The PDK used here is IHP SG13G2 with a modified .lib file: the timing, capacitance and power values were changed, while the .lef, .gds and wire RC files are unchanged. All results below are for the modified .lib, and differ from what the original PDK gives.

<file path="config.mk">
export PLATFORM = ihp-sg13g2
export DESIGN_NAME = ifu_inst_fetch
export DESIGN_NICKNAME = d
export VERILOG_FILES = /design/src/rtl/ifu_inst_fetch_pkg.sv /design/src/rtl/ifu_inst_fetch_timeout.sv /design/src/rtl/ifu_inst_fetch.sv
export SDC_FILE = /design/constraint.sdc
export NUM_CORES = 1
export LEC_CHECK = 0
export ABC_AREA = 1
export BUFFER_PORTS_ARGS = -buffer_cell sg13g2_buf_2
export CAP_MARGIN = 20
export CELL_PAD_IN_SITES_DETAIL_PLACEMENT = 1
export CELL_PAD_IN_SITES_GLOBAL_PLACEMENT = 1
export CORE_UTILIZATION = 39
export CTS_BUF_LIST = sg13g2_buf_2
export CTS_CLUSTER_DIAMETER = 200
export DETAILED_ROUTE_END_ITERATION = 7
export LIB_FILES = /design/modified/sg13g2_stdcell_typ_1p20V_25C.lib
export MAX_ROUTING_LAYER = Metal4
export PLACE_DENSITY = 0.89
export SETUP_SLACK_MARGIN = 0.05
export SLEW_MARGIN = 10
export SYNTH_ARGS = -nofsm -noshare
export SYNTH_HDL_FRONTEND = slang
export SYNTH_SLANG_ARGS = --single-unit
</file>
<file path="constraint.sdc">
create_clock -name clk -period 0.8 [get_ports clk]
set_input_delay 0 -clock clk [delete_from_list [all_inputs] [get_ports clk]]
set_output_delay 0 -clock clk [all_outputs]
set_load 0.01 [all_outputs]
</file>
<file path="src/rtl/ifu_inst_fetch_pkg.sv">
// Shared constants for the instruction-fetch unit: FSM encodings, AXI response
// codes and reset/default values.
package ifu_pkg_ysyx23060136;

    // Fetch FSM state encodings
    localparam logic [1:0] ST_IDLE = 2'd0;
    localparam logic [1:0] ST_ADDR = 2'd1;
    localparam logic [1:0] ST_DATA = 2'd2;
    localparam logic [1:0] ST_HOLD = 2'd3;

    // AXI read response codes
    localparam logic [1:0] RESP_OKAY = 2'b00;

    // addi x0, x0, 0
    localparam logic [31:0] IFU_INST_NOP = 32'h00000013;

    localparam logic [31:0] PC_RESET = 32'h00000000;

    localparam logic TRUE  = 1'b1;
    localparam logic FALSE = 1'b0;

endpackage

</file>
<file path="src/rtl/ifu_inst_fetch_timeout.sv">
// 8-bit saturating cycle counter for the fetch data phase. o_expired is raised
// during the TIMEOUT-th enabled cycle after a clear.
module ifu_fetch_timeout #(
    parameter int unsigned TIMEOUT = 255
) (
    input  logic clk,
    input  logic rst,
    input  logic i_clr,
    input  logic i_en,
    output logic o_expired
);

    localparam logic [7:0] LIMIT = 8'(TIMEOUT - 1);

    logic [7:0] r_cnt;

    // Count enabled cycles, saturating at 8'hFF
    always_ff @(posedge clk or negedge rst) begin
        if (!rst) begin
            r_cnt <= 8'd0;
        end else if (i_clr) begin
            r_cnt <= 8'd0;
        end else if (i_en && (r_cnt != 8'hFF)) begin
            r_cnt <= r_cnt + 8'd1;
        end
    end

    assign o_expired = i_en & (r_cnt >= LIMIT);

endmodule

</file>
<file path="src/rtl/ifu_inst_fetch.sv">
// Instruction fetch requester: turns each pc_change pulse into one AXI4-Lite
// read and hands the returned word to IF/ID through a valid/ready handshake.
// One pending PC slot buffers a redirect that arrives while a fetch is busy.
module ifu_inst_fetch
    import ifu_pkg_ysyx23060136::*;
#(
    parameter int unsigned       ADDR_W   = 32,
    parameter int unsigned       DATA_W   = 32,
    parameter int unsigned       TIMEOUT  = 255,
    parameter logic [DATA_W-1:0] INST_NOP = DATA_W'(IFU_INST_NOP)
) (
    input  logic              clk,
    input  logic              rst,
    input  logic [ADDR_W-1:0] IFU_i_pc,
    input  logic              pc_change,
    input  logic              BRANCH_flush,
    output logic [ADDR_W-1:0] ARADDR,
    output logic              ARVALID,
    input  logic              ARREADY,
    input  logic [DATA_W-1:0] RDATA,
    input  logic [1:0]        RRESP,
    input  logic              RVALID,
    output logic              RREADY,
    output logic [DATA_W-1:0] IFU_o_inst,
    output logic [ADDR_W-1:0] IFU_o_pc,
    output logic              IFU_o_valid,
    input  logic              IFU_i_ready,
    output logic              IFU_o_busy,
    output logic              IFU_o_fault
);

    logic [1:0]        r_state,   w_state_d;
    logic [ADDR_W-1:0] r_araddr,  w_araddr_d;
    logic [ADDR_W-1:0] r_opc,     w_opc_d;
    logic [DATA_W-1:0] r_inst,    w_inst_d;
    logic              r_pend,    w_pend_d;
    logic [ADDR_W-1:0] r_pend_pc, w_pend_pc_d;
    // r_drop: the in-flight beat belongs to a flushed fetch and ends it.
    // r_stale: a timed-out fetch may still return one beat; swallow it silently.
    logic              r_drop,    w_drop_d;
    logic              r_stale,   w_stale_d;
    logic              r_fault,   w_fault_d;

    logic              w_ar_hs;
    logic              w_r_hs;
    logic              w_stale_beat;
    logic              w_data_beat;
    logic              w_drop_eff;
    logic              w_pend_v;
    logic [ADDR_W-1:0] w_pend_pc;
    logic              w_expired;

    assign w_ar_hs      = (r_state == ST_ADDR) & ARREADY;
    assign w_r_hs       = RVALID & RREADY;
    assign w_stale_beat = w_r_hs & r_stale;
    assign w_data_beat  = w_r_hs & ~r_stale & (r_state == ST_DATA);
    assign w_drop_eff   = r_drop | BRANCH_flush;
    // Pending view after this cycle's flush (first) and pc_change (second)
    assign w_pend_v     = pc_change | (r_pend & ~BRANCH_flush);
    assign w_pend_pc    = pc_change ? IFU_i_pc : r_pend_pc;

    ifu_fetch_timeout #(
        .TIMEOUT (TIMEOUT)
    ) u_timeout (
        .clk       (clk),
        .rst       (rst),
        .i_clr     (w_ar_hs),
        .i_en      (r_state == ST_DATA),
        .o_expired (w_expired)
    );

    // Next-state logic for the fetch FSM and its datapath registers
    always_comb begin
        w_state_d   = r_state;
        w_araddr_d  = r_araddr;
        w_opc_d     = r_opc;
        w_inst_d    = r_inst;
        w_pend_d    = w_pend_v;
        w_pend_pc_d = w_pend_pc;
        w_drop_d    = r_drop;
        w_stale_d   = r_stale & ~w_stale_beat;
        w_fault_d   = r_fault;

        case (r_state)
            ST_IDLE: begin
                if (w_pend_v) begin
                    w_state_d  = ST_ADDR;
                    w_araddr_d = w_pend_pc;
                    w_pend_d   = FALSE;
                end
            end
            ST_ADDR: begin
                // The request cannot be withdrawn; a flush only marks its beat.
                if (BRANCH_flush) w_drop_d = TRUE;
                if (ARREADY) w_state_d = ST_DATA;
            end
            ST_DATA: begin
                if (w_data_beat) begin
                    if (w_drop_eff) begin
                        w_drop_d = FALSE;
                        if (w_pend_v) begin
                            w_state_d  = ST_ADDR;
                            w_araddr_d = w_pend_pc;
                            w_pend_d   = FALSE;
                        end else begin
                            w_state_d = ST_IDLE;
                        end
                    end else begin
                        w_state_d = ST_HOLD;
                        w_opc_d   = r_araddr;
                        if (RRESP != RESP_OKAY) begin
                            w_fault_d = TRUE;
                            w_inst_d  = INST_NOP;
                        end else begin
                            w_inst_d  = RDATA;
                        end
                    end
                end else if (w_expired) begin
                    w_fault_d = TRUE;
                    w_stale_d = TRUE;
                    w_drop_d  = FALSE;
                    if (w_drop_eff) begin
                        if (w_pend_v) begin
                            w_state_d  = ST_ADDR;
                            w_araddr_d = w_pend_pc;
                            w_pend_d   = FALSE;
                        end else begin
                            w_state_d = ST_IDLE;
                        end
                    end else begin
                        w_state_d = ST_HOLD;
                        w_opc_d   = r_araddr;
                        w_inst_d  = INST_NOP;
                    end
                end else if (BRANCH_flush) begin
                    w_drop_d = TRUE;
                end
            end
            default: begin // ST_HOLD
                // Flush and accept both release the slot; pending (if any) goes next.
                if (BRANCH_flush || IFU_i_ready) begin
                    if (w_pend_v) begin
                        w_state_d  = ST_ADDR;
                        w_araddr_d = w_pend_pc;
                        w_pend_d   = FALSE;
                    end else begin
                        w_state_d = ST_IDLE;
                    end
                end
            end
        endcase
    end

    // State registers, asynchronously cleared
    always_ff @(posedge clk or negedge rst) begin
        if (!rst) begin
            r_state   <= ST_IDLE;
            r_araddr  <= ADDR_W'(PC_RESET);
            r_opc     <= ADDR_W'(PC_RESET);
            r_inst    <= INST_NOP;
            r_pend    <= FALSE;
            r_pend_pc <= ADDR_W'(PC_RESET);
            r_drop    <= FALSE;
            r_stale   <= FALSE;
            r_fault   <= FALSE;
        end else begin
            r_state   <= w_state_d;
            r_araddr  <= w_araddr_d;
            r_opc     <= w_opc_d;
            r_inst    <= w_inst_d;
            r_pend    <= w_pend_d;
            r_pend_pc <= w_pend_pc_d;
            r_drop    <= w_drop_d;
            r_stale   <= w_stale_d;
            r_fault   <= w_fault_d;
        end
    end

    assign ARADDR      = r_araddr;
    assign ARVALID     = (r_state == ST_ADDR);
    assign RREADY      = (r_state == ST_DATA) | r_stale;
    assign IFU_o_valid = (r_state == ST_HOLD);
    assign IFU_o_inst  = IFU_o_valid ? r_inst : INST_NOP;
    assign IFU_o_pc    = r_opc;
    assign IFU_o_fault = r_fault;
    assign IFU_o_busy  = (r_state != ST_IDLE) &
                         ~((r_state == ST_HOLD) & IFU_i_ready & ~r_pend);

endmodule

</file>
<file path="ihp-sg13g2_excerpts/config.mk">
# Some lines of ihp-sg13g2/config.mk
# A value set with ?= is a default, which the design's own settings replace.
export DONT_USE_CELLS += \
sg13g2_lgcp_1 \
sg13g2_sighold \
sg13g2_slgcp_1 \
sg13g2_dfrbp_2
export IO_PLACER_V ?= Metal2
export IO_PLACER_H ?= Metal3
export CORE_MARGIN ?= 17.5
export PLACE_DENSITY ?= 0.65
export MIN_ROUTING_LAYER    ?= Metal2
export MAX_ROUTING_LAYER    ?= Metal5
</file>
<file path="ihp-sg13g2_excerpts/tech.lef">
# Some lines of ihp-sg13g2/lef/sg13g2_tech.lef
LAYER Metal2
  TYPE ROUTING ;
  DIRECTION VERTICAL ;
  PITCH 0.48 ;
  WIDTH 0.20 ;
END Metal2
LAYER Metal3
  TYPE ROUTING ;
  DIRECTION HORIZONTAL ;
  PITCH 0.42 ;
  WIDTH 0.20 ;
END Metal3
LAYER Metal4
  TYPE ROUTING ;
  DIRECTION VERTICAL ;
  PITCH 0.48 ;
  WIDTH 0.20 ;
END Metal4
LAYER Metal5
  TYPE ROUTING ;
  DIRECTION HORIZONTAL ;
  PITCH 0.42 ;
  WIDTH 0.20 ;
END Metal5
# Some lines of ihp-sg13g2/lef/sg13g2_stdcell.lef
SITE CoreSite
  CLASS CORE ;
  SIZE 0.48 BY 3.78 ;
END CoreSite
</file>
<file path="ihp-sg13g2_excerpts/setRC.tcl">
# Some lines of ihp-sg13g2/setRC.tcl
# Resistance in kohm and capacitance in pF, per um of wire. Final timing uses extracted values instead.
set_layer_rc -layer Metal2 -resistance 2.53519E-03 -capacitance 1.69121E-04
set_layer_rc -layer Metal3 -resistance 1.54329E-03 -capacitance 1.82832E-04
set_layer_rc -layer Metal4 -resistance 6.31424E-04 -capacitance 1.66454E-04
set_layer_rc -layer Metal5 -resistance 6.84051E-04 -capacitance 8.57431E-05
set_wire_rc -signal -resistance 2.07259E-03 -capacitance 1.73072E-04
set_wire_rc -clock -resistance 2.48603E-03 -capacitance 1.44812E-04
</file>
<file path="ihp-sg13g2_excerpts/modified/cells.lib">
/* Modified .lib (not the original IHP SG13G2 values) */
/* Excerpt of the modified library that the flow read. It holds, for a selection of cell families,
   the type with the most instances after synthesis of the first run. Some cells of the worst setup
   path after synthesis of the first run are included. Some of that path's arcs have their delay
   table, with only the index points near the path's slews and loads. The other tables are samples,
   cut to their first index points. Other cells, attributes and tables are omitted. */
/* /design/modified/sg13g2_stdcell_typ_1p20V_25C.lib (modified) */
library (sg13g2_stdcell_typ_1p20V_25C) {
  delay_model : table_lookup;
  capacitive_load_unit (1,pf);
  leakage_power_unit : "1pW";
  time_unit : "1ns";
  voltage_unit : "1V";
  nom_voltage : 1.2;
  power_lut_template (POWER_7x7ds1) {
    variable_1 : input_transition_time;
    variable_2 : total_output_net_capacitance;
  }
  lu_table_template (TIMING_DELAY_7x7ds1) {
    variable_1 : input_net_transition;
    variable_2 : total_output_net_capacitance;
  }
  power_lut_template (passive_POWER_7x1ds1) {
    variable_1 : input_transition_time;
  }
  cell (sg13g2_a21oi_1) {
    area : 9.072;
    cell_leakage_power : 91.5816;
    pin (Y) {
      direction : "output";
      function : "!((A1*A2)+B1)";
      timing () {
        related_pin : "A1";
        timing_sense : negative_unate;
        timing_type : combinational;
        cell_rise (TIMING_DELAY_7x7ds1) {
          index_1 ("0.0186, 0.0966");
          index_2 ("0.001, 0.0234, 0.039");
          values ( \
            "0.0389355, 0.148323, 0.223051", \
            "0.0602977, 0.175264, 0.250344" \
          );
        }
      }
    }
    pin (A1) {
      direction : "input";
      capacitance : 0.00403865;
    }
    pin (A2) {
      direction : "input";
      capacitance : 0.00408632;
    }
    pin (B1) {
      direction : "input";
      capacitance : 0.00385691;
    }
  }
  cell (sg13g2_and3_1) {
    area : 12.7008;
    cell_leakage_power : 67.4645;
    pin (X) {
      direction : "output";
      function : "(A*B*C)";
      timing () {
        related_pin : "A";
        timing_sense : positive_unate;
        timing_type : combinational;
        cell_rise (TIMING_DELAY_7x7ds1) {
          index_1 ("0.0186, 0.0966");
          index_2 ("0.001, 0.0234, 0.039");
          values ( \
            "0.0647283, 0.119166, 0.150819", \
            "0.087624, 0.142429, 0.17429" \
          );
        }
      }
    }
    pin (A) {
      direction : "input";
      capacitance : 0.00271322;
    }
    pin (B) {
      direction : "input";
      capacitance : 0.00269042;
    }
    pin (C) {
      direction : "input";
      capacitance : 0.00269905;
    }
  }
  cell (sg13g2_buf_1) {
    area : 7.2576;
    cell_leakage_power : 61.7775;
    pin (X) {
      direction : "output";
      function : "A";
    }
    pin (A) {
      direction : "input";
      capacitance : 0.00298767;
    }
  }
  cell (sg13g2_buf_4) {
    area : 14.5152;
    pin (X) {
      direction : "output";
      function : "A";
      timing () {
        related_pin : "A";
        timing_sense : positive_unate;
        timing_type : combinational;
        cell_rise (TIMING_DELAY_7x7ds1) {
          index_1 ("0.0186, 0.0966");
          index_2 ("0.001, 0.0936");
          values ( \
            "0.047478, 0.0981362", \
            "0.0754165, 0.126867" \
          );
        }
      }
    }
    pin (A) {
      direction : "input";
      capacitance : 0.00488684;
    }
  }
  cell (sg13g2_dfrbpq_1) {
    area : 48.9888;
    cell_leakage_power : 357.361;
    pin (Q) {
      direction : "output";
      function : "IQ";
      timing () {
        related_pin : "CLK";
        timing_sense : non_unate;
        timing_type : rising_edge;
        cell_rise (TIMING_DELAY_7x7ds1) {
          index_1 ("0.0186, 0.0966, 0.174");
          index_2 ("0.0234, 0.039");
          values ( \
            "0.170598, 0.203951", \
            "0.199971, 0.233413", \
            "0.219643, 0.253077" \
          );
        }
      }
    }
    pin (CLK) {
      direction : "input";
      capacitance : 0.00360058;
      internal_power () {
        rise_power (passive_POWER_7x1ds1) {
          index_1 ("0.0186, 0.0966");
          values ( \
            "0.00994212, 0.00959445" \
          );
        }
      }
    }
    pin (D) {
      direction : "input";
      capacitance : 0.00184551;
    }
    pin (RESET_B) {
      direction : "input";
      capacitance : 0.00661266;
    }
    ff (IQ,IQN) {
      clear : "RESET_B'";
      clocked_on : "CLK";
      next_state : "D";
    }
  }
  cell (sg13g2_inv_1) {
    area : 5.4432;
    cell_leakage_power : 44.1022;
    pin (Y) {
      direction : "output";
      function : "!(A)";
    }
    pin (A) {
      direction : "input";
      capacitance : 0.0040431;
    }
  }
  cell (sg13g2_inv_4) {
    area : 10.8864;
    pin (Y) {
      direction : "output";
      function : "!(A)";
      timing () {
        related_pin : "A";
        timing_sense : negative_unate;
        timing_type : combinational;
        cell_fall (TIMING_DELAY_7x7ds1) {
          index_1 ("0.0966, 0.174");
          index_2 ("0.001, 0.0936");
          values ( \
            "0.0307011, 0.11297", \
            "0.0383365, 0.145562" \
          );
        }
      }
    }
    pin (A) {
      direction : "input";
      capacitance : 0.0158218;
    }
  }
  cell (sg13g2_mux2_1) {
    area : 18.144;
    cell_leakage_power : 100.999;
    pin (X) {
      direction : "output";
      function : "(!S*A0)+(S*A1)";
      timing () {
        related_pin : "A0";
        timing_sense : positive_unate;
        timing_type : combinational;
        cell_rise (TIMING_DELAY_7x7ds1) {
          index_1 ("0.0186, 0.0966, 0.174");
          index_2 ("0.001, 0.0234");
          values ( \
            "0.0489904, 0.092782", \
            "0.0710123, 0.11501", \
            "0.0859981, 0.13055" \
          );
        }
      }
      internal_power () {
        related_pin : "S";
        rise_power (POWER_7x7ds1) {
          index_1 ("0.0186, 0.0966, 0.174");
          index_2 ("0.001, 0.0234, 0.039");
          values ( \
            "0.00626297, 0.00652559, 0.00654456", \
            "0.00619995, 0.00644924, 0.00648954", \
            "0.00617842, 0.00637886, 0.00642137" \
          );
        }
      }
    }
    pin (A0) {
      direction : "input";
      capacitance : 0.00266933;
    }
    pin (A1) {
      direction : "input";
      capacitance : 0.00276923;
    }
    pin (S) {
      direction : "input";
      capacitance : 0.0048483;
    }
  }
  cell (sg13g2_nand2_1) {
    area : 7.2576;
    cell_leakage_power : 39.8103;
    pin (Y) {
      direction : "output";
      function : "!(A*B)";
      timing () {
        related_pin : "A";
        timing_sense : negative_unate;
        timing_type : combinational;
        cell_rise (TIMING_DELAY_7x7ds1) {
          index_1 ("0.0186, 0.0966");
          index_2 ("0.001, 0.0234");
          values ( \
            "0.0143123, 0.054722", \
            "0.0275345, 0.0815932" \
          );
        }
        cell_fall (TIMING_DELAY_7x7ds1) {
          index_1 ("0.0186, 0.0966, 0.174");
          index_2 ("0.001, 0.0234");
          values ( \
            "0.0189941, 0.0782095", \
            "0.0333467, 0.104327", \
            "0.0414368, 0.126755" \
          );
        }
      }
      internal_power () {
        related_pin : "B";
        rise_power (POWER_7x7ds1) {
          index_1 ("0.0186, 0.0966, 0.174");
          index_2 ("0.001, 0.0234, 0.039");
          values ( \
            "0.00145779, 0.00156805, 0.00154961", \
            "0.00134379, 0.00146632, 0.0014702", \
            "0.00143073, 0.00142023, 0.00144797" \
          );
        }
      }
    }
    pin (A) {
      direction : "input";
      capacitance : 0.00334768;
    }
    pin (B) {
      direction : "input";
      capacitance : 0.00345462;
    }
  }
  cell (sg13g2_nor2_2) {
    area : 10.8864;
    pin (Y) {
      direction : "output";
      function : "!(A+B)";
      timing () {
        related_pin : "B";
        timing_sense : negative_unate;
        timing_type : combinational;
        cell_rise (TIMING_DELAY_7x7ds1) {
          index_1 ("0.0186, 0.0966");
          index_2 ("0.001, 0.0234");
          values ( \
            "0.0239169, 0.0764742", \
            "0.0397204, 0.102596" \
          );
        }
      }
    }
    pin (A) {
      direction : "input";
      capacitance : 0.00638365;
    }
    pin (B) {
      direction : "input";
      capacitance : 0.00616475;
    }
  }
  cell (sg13g2_nor2b_1) {
    area : 9.072;
    cell_leakage_power : 57.3135;
    pin (Y) {
      direction : "output";
      function : "!(A+!B_N)";
    }
    pin (A) {
      direction : "input";
      capacitance : 0.00321583;
    }
    pin (B_N) {
      direction : "input";
      capacitance : 0.00249252;
    }
  }
  cell (sg13g2_o21ai_1) {
    area : 9.072;
    cell_leakage_power : 88.648;
    pin (Y) {
      direction : "output";
      function : "!((A1+A2)*B1)";
      timing () {
        related_pin : "A1";
        timing_sense : negative_unate;
        timing_type : combinational;
        cell_rise (TIMING_DELAY_7x7ds1) {
          index_1 ("0.0186, 0.0966, 0.174");
          index_2 ("0.001, 0.0234, 0.039");
          values ( \
            "0.0655047, 0.219154, 0.324364", \
            "0.0934413, 0.250911, 0.356399", \
            "0.111606, 0.27809, 0.383963" \
          );
        }
      }
    }
    pin (A1) {
      direction : "input";
      capacitance : 0.00461902;
    }
    pin (A2) {
      direction : "input";
      capacitance : 0.00457662;
    }
    pin (B1) {
      direction : "input";
      capacitance : 0.00439719;
    }
  }
  cell (sg13g2_xnor2_1) {
    area : 14.5152;
    cell_leakage_power : 91.5405;
    pin (Y) {
      direction : "output";
      function : "!(A^B)";
      timing () {
        related_pin : "A";
        timing_sense : non_unate;
        timing_type : combinational;
        cell_rise (TIMING_DELAY_7x7ds1) {
          index_1 ("0.0186, 0.0966, 0.174");
          index_2 ("0.001, 0.0234");
          values ( \
            "0.0451488, 0.154724", \
            "0.0680084, 0.181424", \
            "0.0822092, 0.204485" \
          );
        }
      }
    }
    pin (A) {
      direction : "input";
      capacitance : 0.00702724;
    }
    pin (B) {
      direction : "input";
      capacitance : 0.00636039;
    }
  }
}
</file>
The following results are with the modified .lib, not the original.
Cells and area after synthesis of the first run, for the excerpt's cell types
Instances and area: nand2_1 (count 171, total area 1241.0 µm²); dfrbpq_1 (count 142, total area 6956.4 µm²); mux2_1 (count 64, total area 1161.2 µm²); nor2b_1 (count 29, total area 263.1 µm²); inv_1 (count 18, total area 98.0 µm²); buf_1 (count 15, total area 108.9 µm²); buf_4 (count 6, total area 87.1 µm²); o21ai_1 (count 3, total area 27.2 µm²); xnor2_1 (count 2, total area 29.0 µm²); a21oi_1 (count 2, total area 18.1 µm²); and3_1 (count 1, total area 12.7 µm²); inv_4 (count 1, total area 10.9 µm²); nor2_2 (count 1, total area 10.9 µm²); types not in the excerpt (11) (count 122, total area 1259.2 µm²); total (count 577, total area 11283.8 µm²).

Cell delays on the worst setup path before layout of the first run
OpenSTA, ideal clock, no wires.

Kind: reg-to-reg. Clock arrival at the launching flip-flop: 0.0000 ns.

Arc by arc: dfrbpq_1 (pins CLK->Q, edge in and out rise->rise, input slew 0.0000 ns, fanout 6, load 0.0335 pF, cell delay 0.1853 ns); inv_4 (pins A->Y, edge in and out rise->fall, input slew 0.1107 ns, fanout 4, load 0.0179 pF, cell delay 0.0479 ns); nor2_2 (pins B->Y, edge in and out fall->rise, input slew 0.0334 ns, fanout 6, load 0.0212 pF, cell delay 0.0761 ns); nand3_1 (pins A->Y, edge in and out rise->fall, input slew 0.0815 ns, fanout 5, load 0.0186 pF, cell delay 0.1128 ns); nand3_1 (pins C->Y, edge in and out fall->rise, input slew 0.1118 ns, fanout 1, load 0.0051 pF, cell delay 0.0504 ns); buf_4 (pins A->X, edge in and out rise->rise, input slew 0.0365 ns, fanout 10, load 0.0346 pF, cell delay 0.0723 ns); nand3_1 (pins A->Y, edge in and out rise->fall, input slew 0.0346 ns, fanout 1, load 0.0047 pF, cell delay 0.0453 ns); buf_4 (pins A->X, edge in and out fall->fall, input slew 0.0441 ns, fanout 5, load 0.0400 pF, cell delay 0.0682 ns); buf_8 (pins A->X, edge in and out fall->fall, input slew 0.0304 ns, fanout 10, load 0.0330 pF, cell delay 0.0536 ns); nand2_1 (pins A->Y, edge in and out fall->rise, input slew 0.0189 ns, fanout 1, load 0.0034 pF, cell delay 0.0187 ns); nand2_1 (pins A->Y, edge in and out rise->fall, input slew 0.0204 ns, fanout 1, load 0.0019 pF, cell delay 0.0216 ns).

Data arrival time: 0.7522 ns. Required time: 0.7106 ns. Setup slack: -0.0416 ns.

The following results are with the modified .lib, not the original.
==> summary.txt, run 1 <==
status - finished, violations left
violated checks - max-fanout violations, negative setup slack
largest net degree at the start of global routing - 17
GR Overflow Total - 0
clock-pin slew on the worst setup and hold paths - 0.06 ns
row cnt - 44
CP max stage cell - dfrbpq_2
Syn Nets - 650
fin crit share - 1.18
Crit path arrival time - 1.16 ns
leakage power - 535 nW
fraction of layout cells with a size suffix above 1 - 0.423
power density over cell area - 1300 nW/um2
Worst IR Drop VDD - 15300 uV
final-report setup violation count - 144
fillers - 1729
Seq cells post-synth - 142
fin crit period - 0.948 ns
First-pass DRT Iterations - 4
diodes inserted - 0
number of global-route vias before repair - 6229
Tap Cells - 0
Synth cell types - 24
top cell family by delay on the critical path - buffers and inverters
skew final - 0.0238 ns
critical path buffer and inverter count - 7
gpl congestion - 0.655
CP Max Fanout - 8
Syn Area/Cell - 19.6 um2
Inst Count DP - 823
Clock Latency Late Sink - 0.31 ns
CP cell instances - buf_8 -> inv_8 -> nor2_2 -> nand3_1 -> buf_4 -> buf_2 -> nand3_1 -> buf_2 -> buf_8 -> buf_8 -> nand4_1 -> nand2_2
GRT Util Overall - 0.142
WL final - 34500 um
Setup crit start kind - register
Synth warnings - 1
Synth-to-Final Area Change - 50.5%
crit path capture type - register
core footprint - 28200 um2
average wire per standard cell - 34.5 um
Worst path most repeated cell - buf_8
max_slew headroom - 0.925
Setup CP Type - reg2reg
worst hold slack - 0.0524 ns
Syn Inst Count - 577
Initial Utilization - 0.400
worst hold path type - in2reg
Iter 0 DRT Violations - 336
Worst Path Required - 1.01 ns
die width - 205 um
Least-Margin Pin Slew - 0.188 ns
Finished Layout Cells - 1002
RSZ-0062 raised after global routing - yes
sequential-to-total area share from yosys stat - 0.616
total number of vias - 5990
CTS Root Cell - buf_2
clk sinks - 142
IO Pins - 174
synthesized area - 11300 um2
ANT nets after route - 0
Nets - 1063
Final WS setup - -0.148 ns
CTS H-tree lvls - 5
TritonCTS clock tree - built
first-pass GRT wire length - 49100 um
DIE AREA - 42100 um2
top achievable clock speed - 1060 MHz
reg2reg setup slack - -0.15 ns
critical path's largest stage delay - 0.16 ns
initial antenna violation count - 0
die height - 205 um
Via density - 5.98
final hold violation count - 0
total CTS buffers - 49
CTS Buffer Depth - 3
max-fanout violation count - 1
# DRC - 0
max-cap violation count - 0
Port Buffers - 173
dpl hpwl - 20500 um
max-slew violations - 0
## power breakdown
| part | switching [mW] | internal [mW] | total, mW |
|---|---|---|---|
| sequential | 0.998 | 10.9 | 11.9 |
| combinational | 4.18 | 2.90 | 7.08 |
| clock | 2.22 | 0.792 | 3.02 |
## cell type report
class	count	area, um2	share of cell area
clock buffer	49	445	0.0262
multi-input combinational	378	4170	0.245
timing repair buffer	399	5160	0.304
inverter	20	171	0.0100
sequential	142	6960	0.410
clock inverter	14	76.2	0.00449
## tightest hold or removal path, stage by stage
cell and delay, ns:
dlygate4sd3_1 0.24, buf_2 0.05, nand3_1 0.03, nand2_1 0.03
## repair_timing
| item | 4_1_cts | 5_1_grt |
|---|---|---|
| setup endpoints to repair | 143 | 146 |
| endpoints found under the hold margin | 103 | 8 |
| hold buffers | 79 | 1 |
| pin swaps | 11 | 5 |
| setup buffers | 25 | 13 |
| gates resized for setup | 163 | 54 |
## cell usage in the layout, fill, tap and decap left out, types with 3 or more instances in the layout
cell type	Yosys	layout
nor3_1	5	3
inv_2	1	5
buf_1	15	62
dfrbpq_2	0	3
nor2_1	8	5
nand3_1	46	46
buf_16	0	14
nand2b_1	7	7
dlygate4sd3_1	0	80
nand4_1	33	33
mux2_1	64	64
nor2_2	1	4
nor2b_2	0	29
buf_2	10	248
nand2_2	2	70
dfrbpq_1	142	139
inv_1	18	25
nand2_1	171	103
buf_4	6	8
buf_8	6	36
o21ai_1	3	3
## synthesized netlist by cell type
master      n  area, um2
nand2_2     2       21.8
nand3b_1    2       25.4
nor2_2      1       10.9
nor2_1      8       58.1
inv_1      18       98.0
and3_1      1       12.7
nand4_1    33        359
buf_4       6       87.1
a21oi_1     2       18.1
inv_2       1       7.26
nor2b_1    29        263
nand2_1   171       1240
o21ai_1     3       27.2
nand3_1    46        417
nor3_1      5       45.4
xor2_1      2       29.0
buf_8       6        142
xnor2_1     2       29.0
dfrbpq_1  142       6960
buf_1      15        109
inv_4       1       10.9
buf_2      10       90.7
nand2b_1    7       63.5
mux2_1     64       1160
## registers in the layout, summed over array words and instances (netlist names), 2 cells and up
register / count
u_timeout.r_cnt: 8
IFU_o_pc: 32
r_inst: 32
r_state: 2
r_pend_pc: 32
ARADDR: 32
## logic make-up (layout without fill, tap and decap cells)
kind of cell / count (synthesis) / count (layout) / share of synthesized area
buf+inv: 57 / 482 / 0.0482
flops: 142 / 142 / 0.616
simple gates: 305 / 305 / 0.223
mux: 64 / 64 / 0.103
xor+xnor: 4 / 4 / 0.00515
compound gates: 5 / 5 / 0.00402
## per-layer routing
metal   routed length [um]  share of wire  global-route usage
Metal5                   0              0                   -
Metal4                1520          0.044             0.00381
Metal3               12300           0.36               0.132
Metal2               20700           0.60               0.295
## through the flow
stage               TNS, ns  power, mW  area, um2  worst slack [ns]  utilization
floorplan            -0.173       14.2      11400          -0.00575            -
global placement          0       16.4      13500           0.00158        0.480
detailed placement    -1.09       16.7      13500           -0.0323        0.480
CTS                   -4.89       21.1      16500           -0.0549        0.587
global route         -20.01       23.0      17000            -0.180        0.603
finish               -14.31       22.0      17000            -0.148        0.603
## path summary, 6_finish.rpt
check,startpoint,end,cells past startpoint
min in group asynchronous,rst,IFU_o_pc[14],2
max in group asynchronous,rst,ARADDR[16],5
hold / removal,RDATA[11],r_inst[11],4
hold reg to reg,r_inst[28],r_inst[28],2
setup reg to reg,r_state[1],ARADDR[15],12
setup / recovery,r_state[1],ARADDR[15],12
Power figures use the tool's default switching activity.
==> inputs of run 2 (changes only) <==
- GPL_TIMING_DRIVEN: unset -> 0
The following results are with the modified .lib, not the original.
==> summary.txt, run 2 (synthesis results as in run 1) <==
Iter 0 DRT Violations - 498 (was 336)
clock-pin slew on the worst setup and hold paths - 0.06 ns (about the same)
CTS H-tree lvls - 5 (unchanged)
max-fanout violation count - 1 (unchanged)
WL final - 39300 um (was 34500 um)
fin crit share - 1.30 (was 1.18)
critical path's largest stage delay - 0.19 ns (was 0.16 ns)
max-slew violations - 0 (unchanged)
leakage power - 505 nW (was 535 nW)
diodes inserted - 0 (unchanged)
Clock Latency Late Sink - 0.32 ns (was 0.31 ns)
final-report setup violation count - 136 (was 144)
crit path capture type - register (unchanged)
max_slew headroom - 0.901 (was 0.925)
fillers - 1683 (was 1729)
Nets - 1092 (was 1063)
final instance area - 17800 um2 (was 17000 um2)
CP cell instances - inv_4 -> nor2_2 -> nand3_1 -> buf_2 -> buf_1 -> buf_1 -> buf_1 -> buf_2 -> buf_2 -> buf_2 -> buf_2 -> buf_1 -> buf_1 -> nand3_1 -> o21ai_1 (was buf_8 -> inv_8 -> nor2_2 -> nand3_1 -> buf_4 -> buf_2 -> nand3_1 -> buf_2 -> buf_8 -> buf_8 -> nand4_1 -> nand2_2)
DIE AREA - 42100 um2 (unchanged)
Port Buffers - 172 (was 173)
Placed Area - 13400 um2 (was 13500 um2)
power density over cell area - 1290 nW/um2 (was 1300 nW/um2)
total number of vias - 6486 (was 5990)
die width - 205 um (unchanged)
commonest non-fill, non-tap cell in the layout - buf_2 (unchanged)
top achievable clock speed - 965 MHz (was 1060 MHz)
Crit path arrival time - 1.26 ns (was 1.16 ns)
Via density - 6.29 (was 5.98)
Setup crit start kind - register (unchanged)
CTS Root Cell - buf_2 (unchanged)
Inst Count DP - 807 (was 823)
average wire per standard cell - 38.2 um (was 34.5 um)
RSZ-0062 raised after global routing - yes (unchanged)
post-layout util - 0.631 (was 0.603)
first-pass GRT wire length - 51200 um (was 49100 um)
worst hold slack - 0.0333 ns (was 0.0524 ns)
overall power - 22.9 mW (was 22.0 mW)
commonest non-fill, non-tap cells in the layout - 245 x buf_2, 136 x dfrbpq_1, 102 x nand2_1 (was 248 x buf_2, 139 x dfrbpq_1, 103 x nand2_1)
final hold violation count - 0 (unchanged)
violated checks - max-fanout violations, negative setup slack (unchanged)
Least-Margin Pin Slew - 0.248 ns (was 0.188 ns)
clk sinks - 142 (unchanged)
Initial Utilization - 0.400 (unchanged)
total CTS buffers - 49 (unchanged)
ANT nets after route - 0 (unchanged)
core footprint - 28200 um2 (unchanged)
worst hold path type - in2async (was in2reg)
Setup CP Type - reg2reg (unchanged)
initial antenna violation count - 0 (unchanged)
Finished Layout Cells - 1031 (was 1002)
GR Overflow Total - 0 (unchanged)
fraction of layout cells with a size suffix above 1 - 0.434 (was 0.423)
Worst IR Drop VDD - 14700 uV (was 15300 uV)
die height - 205 um (unchanged)
largest net degree at the start of global routing - 17 (unchanged)
Place WS - -0.540 ns (was -0.0323 ns)
CTS Buffer Depth - 3 (unchanged)
Synth-to-Final Area Change - 57.6% (was 50.5%)
number of global-route vias before repair - 6420 (was 6229)
TritonCTS clock tree - built (unchanged)
max-cap violation count - 0 (unchanged)
Tap Cells - 0 (unchanged)
GRT Util Overall - 0.151 (was 0.142)
skew final - 0.0268 ns (was 0.0238 ns)
gpl congestion - 0.643 (was 0.655)
Final WS setup - -0.236 ns (was -0.148 ns)
final total negative setup slack - -20.79 ns (was -14.31 ns)
# DRC - 0 (unchanged)
CP Max Fanout - 4 (was 8)
dpl hpwl - 21000 um (was 20500 um)
top cell family by delay on the critical path - buffers and inverters (unchanged)
IO Pins - 174 (unchanged)
First-pass DRT Iterations - 4 (unchanged)
fin crit period - 1.04 ns (was 0.948 ns)
row cnt - 44 (unchanged)
critical path buffer and inverter count - 11 (was 7)
Worst Path Required - 1.02 ns (was 1.01 ns)
status - finished, violations left (unchanged)
CP max stage cell - dfrbpq_2 (unchanged)
[run 2: changes by cell type in the layout (fill, tap and decap cells not counted), sizes merged]
cell / delta
buf: +30
dlygate4sd3: -1
[run 2: tightest hold or removal path, delay by kind of cell]
family,cells,cell delay (ns)
buffers and inverters,3,0.26
[run 2: repair_timing]
action	in CTS	in global routing
setup buffers	52	34
pin swaps	28	22
hold endpoints to repair	103	0
setup endpoints to repair	142	146
hold buffers	79	0
resized for setup	222	87
[run 2: layout make-up]
type / count / area (um2) / share of cell area
Inverter: 20 / 152 / 0.00857
Clock inverter: 14 / 76.2 / 0.00428
Sequential cell: 142 / 6970 / 0.392
Clock buffer: 49 / 445 / 0.0250
Timing Repair Buffer: 391 / 5160 / 0.290
Buffer: 37 / 804 / 0.0452
Multi-Input combinational cell: 378 / 4180 / 0.235
[run 2: report_power, final]
part           internal [mW]  total [mW]  switching [mW]
logic                   3.26        7.74            4.48
registers               10.9        12.0            1.06
clock network          0.795        3.19            2.39
total                   15.0        22.9            7.93
[run 2: layer usage]
metal	global-route usage	routed length, um	vias to the layer above
Metal1	-	-	2928
Metal3	0.141	13800	291
Metal5	-	0	-
Metal4	0.0130	2510	0
Metal2	0.303	23000	3267
[run 2: worst paths after layout]
kind	from	end	slack (ns)	depth (start not counted)
max	r_state[1]	r_stale	-0.24	15
max in group asynchronous	rst	ARADDR[19]	0.15	5
min reg2reg	r_inst[30]	r_inst[30]	0.22	2
min	rst	r_inst[27]	0.03	3
max reg2reg	r_state[1]	r_stale	-0.24	15
min in group clk	RDATA[14]	r_inst[14]	0.06	4
==> inputs of run 3 (changes only) <==
- PLACE_DENSITY: 0.89 -> 0.78
The following results are with the modified .lib, not the original.
==> summary.txt, run 3 (synthesis results as in run 1) <==
hold depth - 3
Port Buffers - 172 (unchanged)
fillers - 1701 (was 1683)
die height - 205 um (unchanged)
TritonCTS clock tree - built (unchanged)
Via density - 5.98 (was 6.29)
Final WS setup - -0.163 ns (was -0.236 ns)
First-pass DRT Iterations - 5 (was 4)
average wire per standard cell - 35.4 um (was 38.2 um)
max_slew headroom - 0.916 (was 0.901)
Finished Layout Cells - 1023 (was 1031)
final-report setup violation count - 142 (was 136)
total number of vias - 6121 (was 6486)
reg2reg setup slack - -0.16 ns (was -0.24 ns)
dpl hpwl - 21800 um (was 21000 um)
Iter 0 DRT Violations - 508 (was 498)
Initial Utilization - 0.400 (unchanged)
number of global-route vias before repair - 6357 (was 6420)
status - finished, violations left (unchanged)
GRT Util Overall - 0.149 (was 0.151)
clock-pin slew on the worst setup and hold paths - 0.05 ns (was 0.06 ns)
WL final - 36200 um (was 39300 um)
CTS Buffer Depth - 3 (unchanged)
Least-Margin Pin Slew - 0.212 ns (was 0.248 ns)
post-layout util - 0.629 (was 0.631)
max-cap violation count - 0 (unchanged)
ANT nets after route - 0 (unchanged)
R2R depth - 12 (was 15)
violated checks - max-fanout violations, negative setup slack (unchanged)
largest net degree at the start of global routing - 17 (unchanged)
# DRC - 0 (unchanged)
final hold violation count - 0 (unchanged)
Setup CP Type - reg2reg (unchanged)
Crit path arrival time - 1.18 ns (was 1.26 ns)
Place WS - -0.564 ns (was -0.540 ns)
Inst Count DP - 808 (was 807)
CP Max Fanout - 8 (was 4)
clk sinks - 142 (unchanged)
IO Pins - 174 (unchanged)
commonest non-fill, non-tap cells in the layout - 241 x buf_2, 136 x dfrbpq_1, 99 x nand2_1 (was 245 x buf_2, 136 x dfrbpq_1, 102 x nand2_1)
Nets - 1084 (was 1092)
Setup crit start kind - register (unchanged)
Clock Latency Late Sink - 0.30 ns (was 0.32 ns)
CTS Root Cell - buf_2 (unchanged)
top achievable clock speed - 1040 MHz (was 965 MHz)
commonest non-fill, non-tap cell in the layout - buf_2 (unchanged)
max-slew violations - 0 (unchanged)
first-pass GRT wire length - 51000 um (was 51200 um)
power density over cell area - 1290 nW/um2 (about the same)
RSZ-0062 raised after global routing - yes (unchanged)
fraction of layout cells with a size suffix above 1 - 0.440 (was 0.434)
initial antenna violation count - 0 (unchanged)
leakage power - 506 nW (was 505 nW)
core footprint - 28200 um2 (unchanged)
gpl congestion - 0.649 (was 0.643)
crit path capture type - register (unchanged)
skew final - 0.0175 ns (was 0.0268 ns)
Synth-to-Final Area Change - 57.2% (was 57.6%)
final instance area - 17700 um2 (was 17800 um2)
diodes inserted - 0 (unchanged)
fin crit period - 0.963 ns (was 1.04 ns)
Worst IR Drop VDD - 10500 uV (was 14700 uV)
overall power - 22.8 mW (was 22.9 mW)
worst hold path type - in2reg (was in2async)
Tap Cells - 0 (unchanged)
row cnt - 44 (unchanged)
CTS H-tree lvls - 5 (unchanged)
fin crit share - 1.20 (was 1.30)
die width - 205 um (unchanged)
total CTS buffers - 49 (unchanged)
Placed Area - 13400 um2 (about the same)
Worst Path Required - 1.02 ns (about the same)
DIE AREA - 42100 um2 (unchanged)
max-fanout violation count - 1 (unchanged)
GR Overflow Total - 0 (unchanged)
run 3: changes by cell type in the layout (fill, tap and decap cells not counted), sizes merged:
cell,delta
dlygate4sd3,-2
buf,-6
run 3: layer usage:
layer	vias up	GRT usage	wire (um)
Metal1	2908	-	-
Metal2	3046	0.307	21900
Metal3	167	0.139	13000
Metal4	0	0.00444	1360
Metal5	-	-	0
run 3: report_power, final:
| group | switching (mW) | internal [mW] |
|---|---|---|
| logic | 4.39 | 3.30 |
| registers | 1.06 | 10.9 |
| clock network | 2.32 | 0.794 |
| total | 7.77 | 15.0 |
run 3: path summary, 6_finish.rpt:
path | from | to
min reg2reg | r_inst[10] | r_inst[10]
max | r_state[1] | ARADDR[15]
max reg2reg | r_state[1] | ARADDR[15]
min in group asynchronous | rst | r_inst[31]
min | pc_change | r_pend_pc[21]
max in group asynchronous | rst | ARADDR[11]
run 3: cell type report:
| class | instances | area, um2 | share of cell area |
|---|---|---|---|
| Buffer | 37 | 822 | 0.0463 |
| Clock buffer | 49 | 445 | 0.0251 |
| Clock inverter | 14 | 76.2 | 0.00430 |
| Inverter | 20 | 156 | 0.00880 |
| Multi-Input combinational cell | 378 | 4200 | 0.237 |
| Sequential cell | 142 | 6970 | 0.393 |
| Timing Repair Buffer | 383 | 5070 | 0.286 |
run 3: worst max-delay path, stage by stage (launching register included):
cell and delay, ns:
dfrbpq_2 0.19, inv_4 0.04, buf_4 0.05, buf_8 0.05, buf_8 0.05, nand2_2 0.03
nand2_2 0.05, nor2_2 0.06, buf_8 0.06, buf_2 0.07, buf_4 0.08, nand4_1 0.12
nand2_2 0.04
run 3: repair_timing:
item	in CTS	in global routing
endpoints found under the hold margin	103	0
gates resized for setup	219	93
setup buffers	50	27
endpoints found under the setup margin	143	144
hold buffers	77	0
pin swaps	39	24
run 3: through the flow:
stage	TNS [ns]	hold WS, ns
2_1_floorplan	-0.173	0.0677
6_report	-15.08	0.0247
3_5_place_dp	-42.99	0.117
5_1_grt	-21.98	0.0151
4_1_cts	-8.02	0.00471
3_3_place_gp	-111.19	0.113
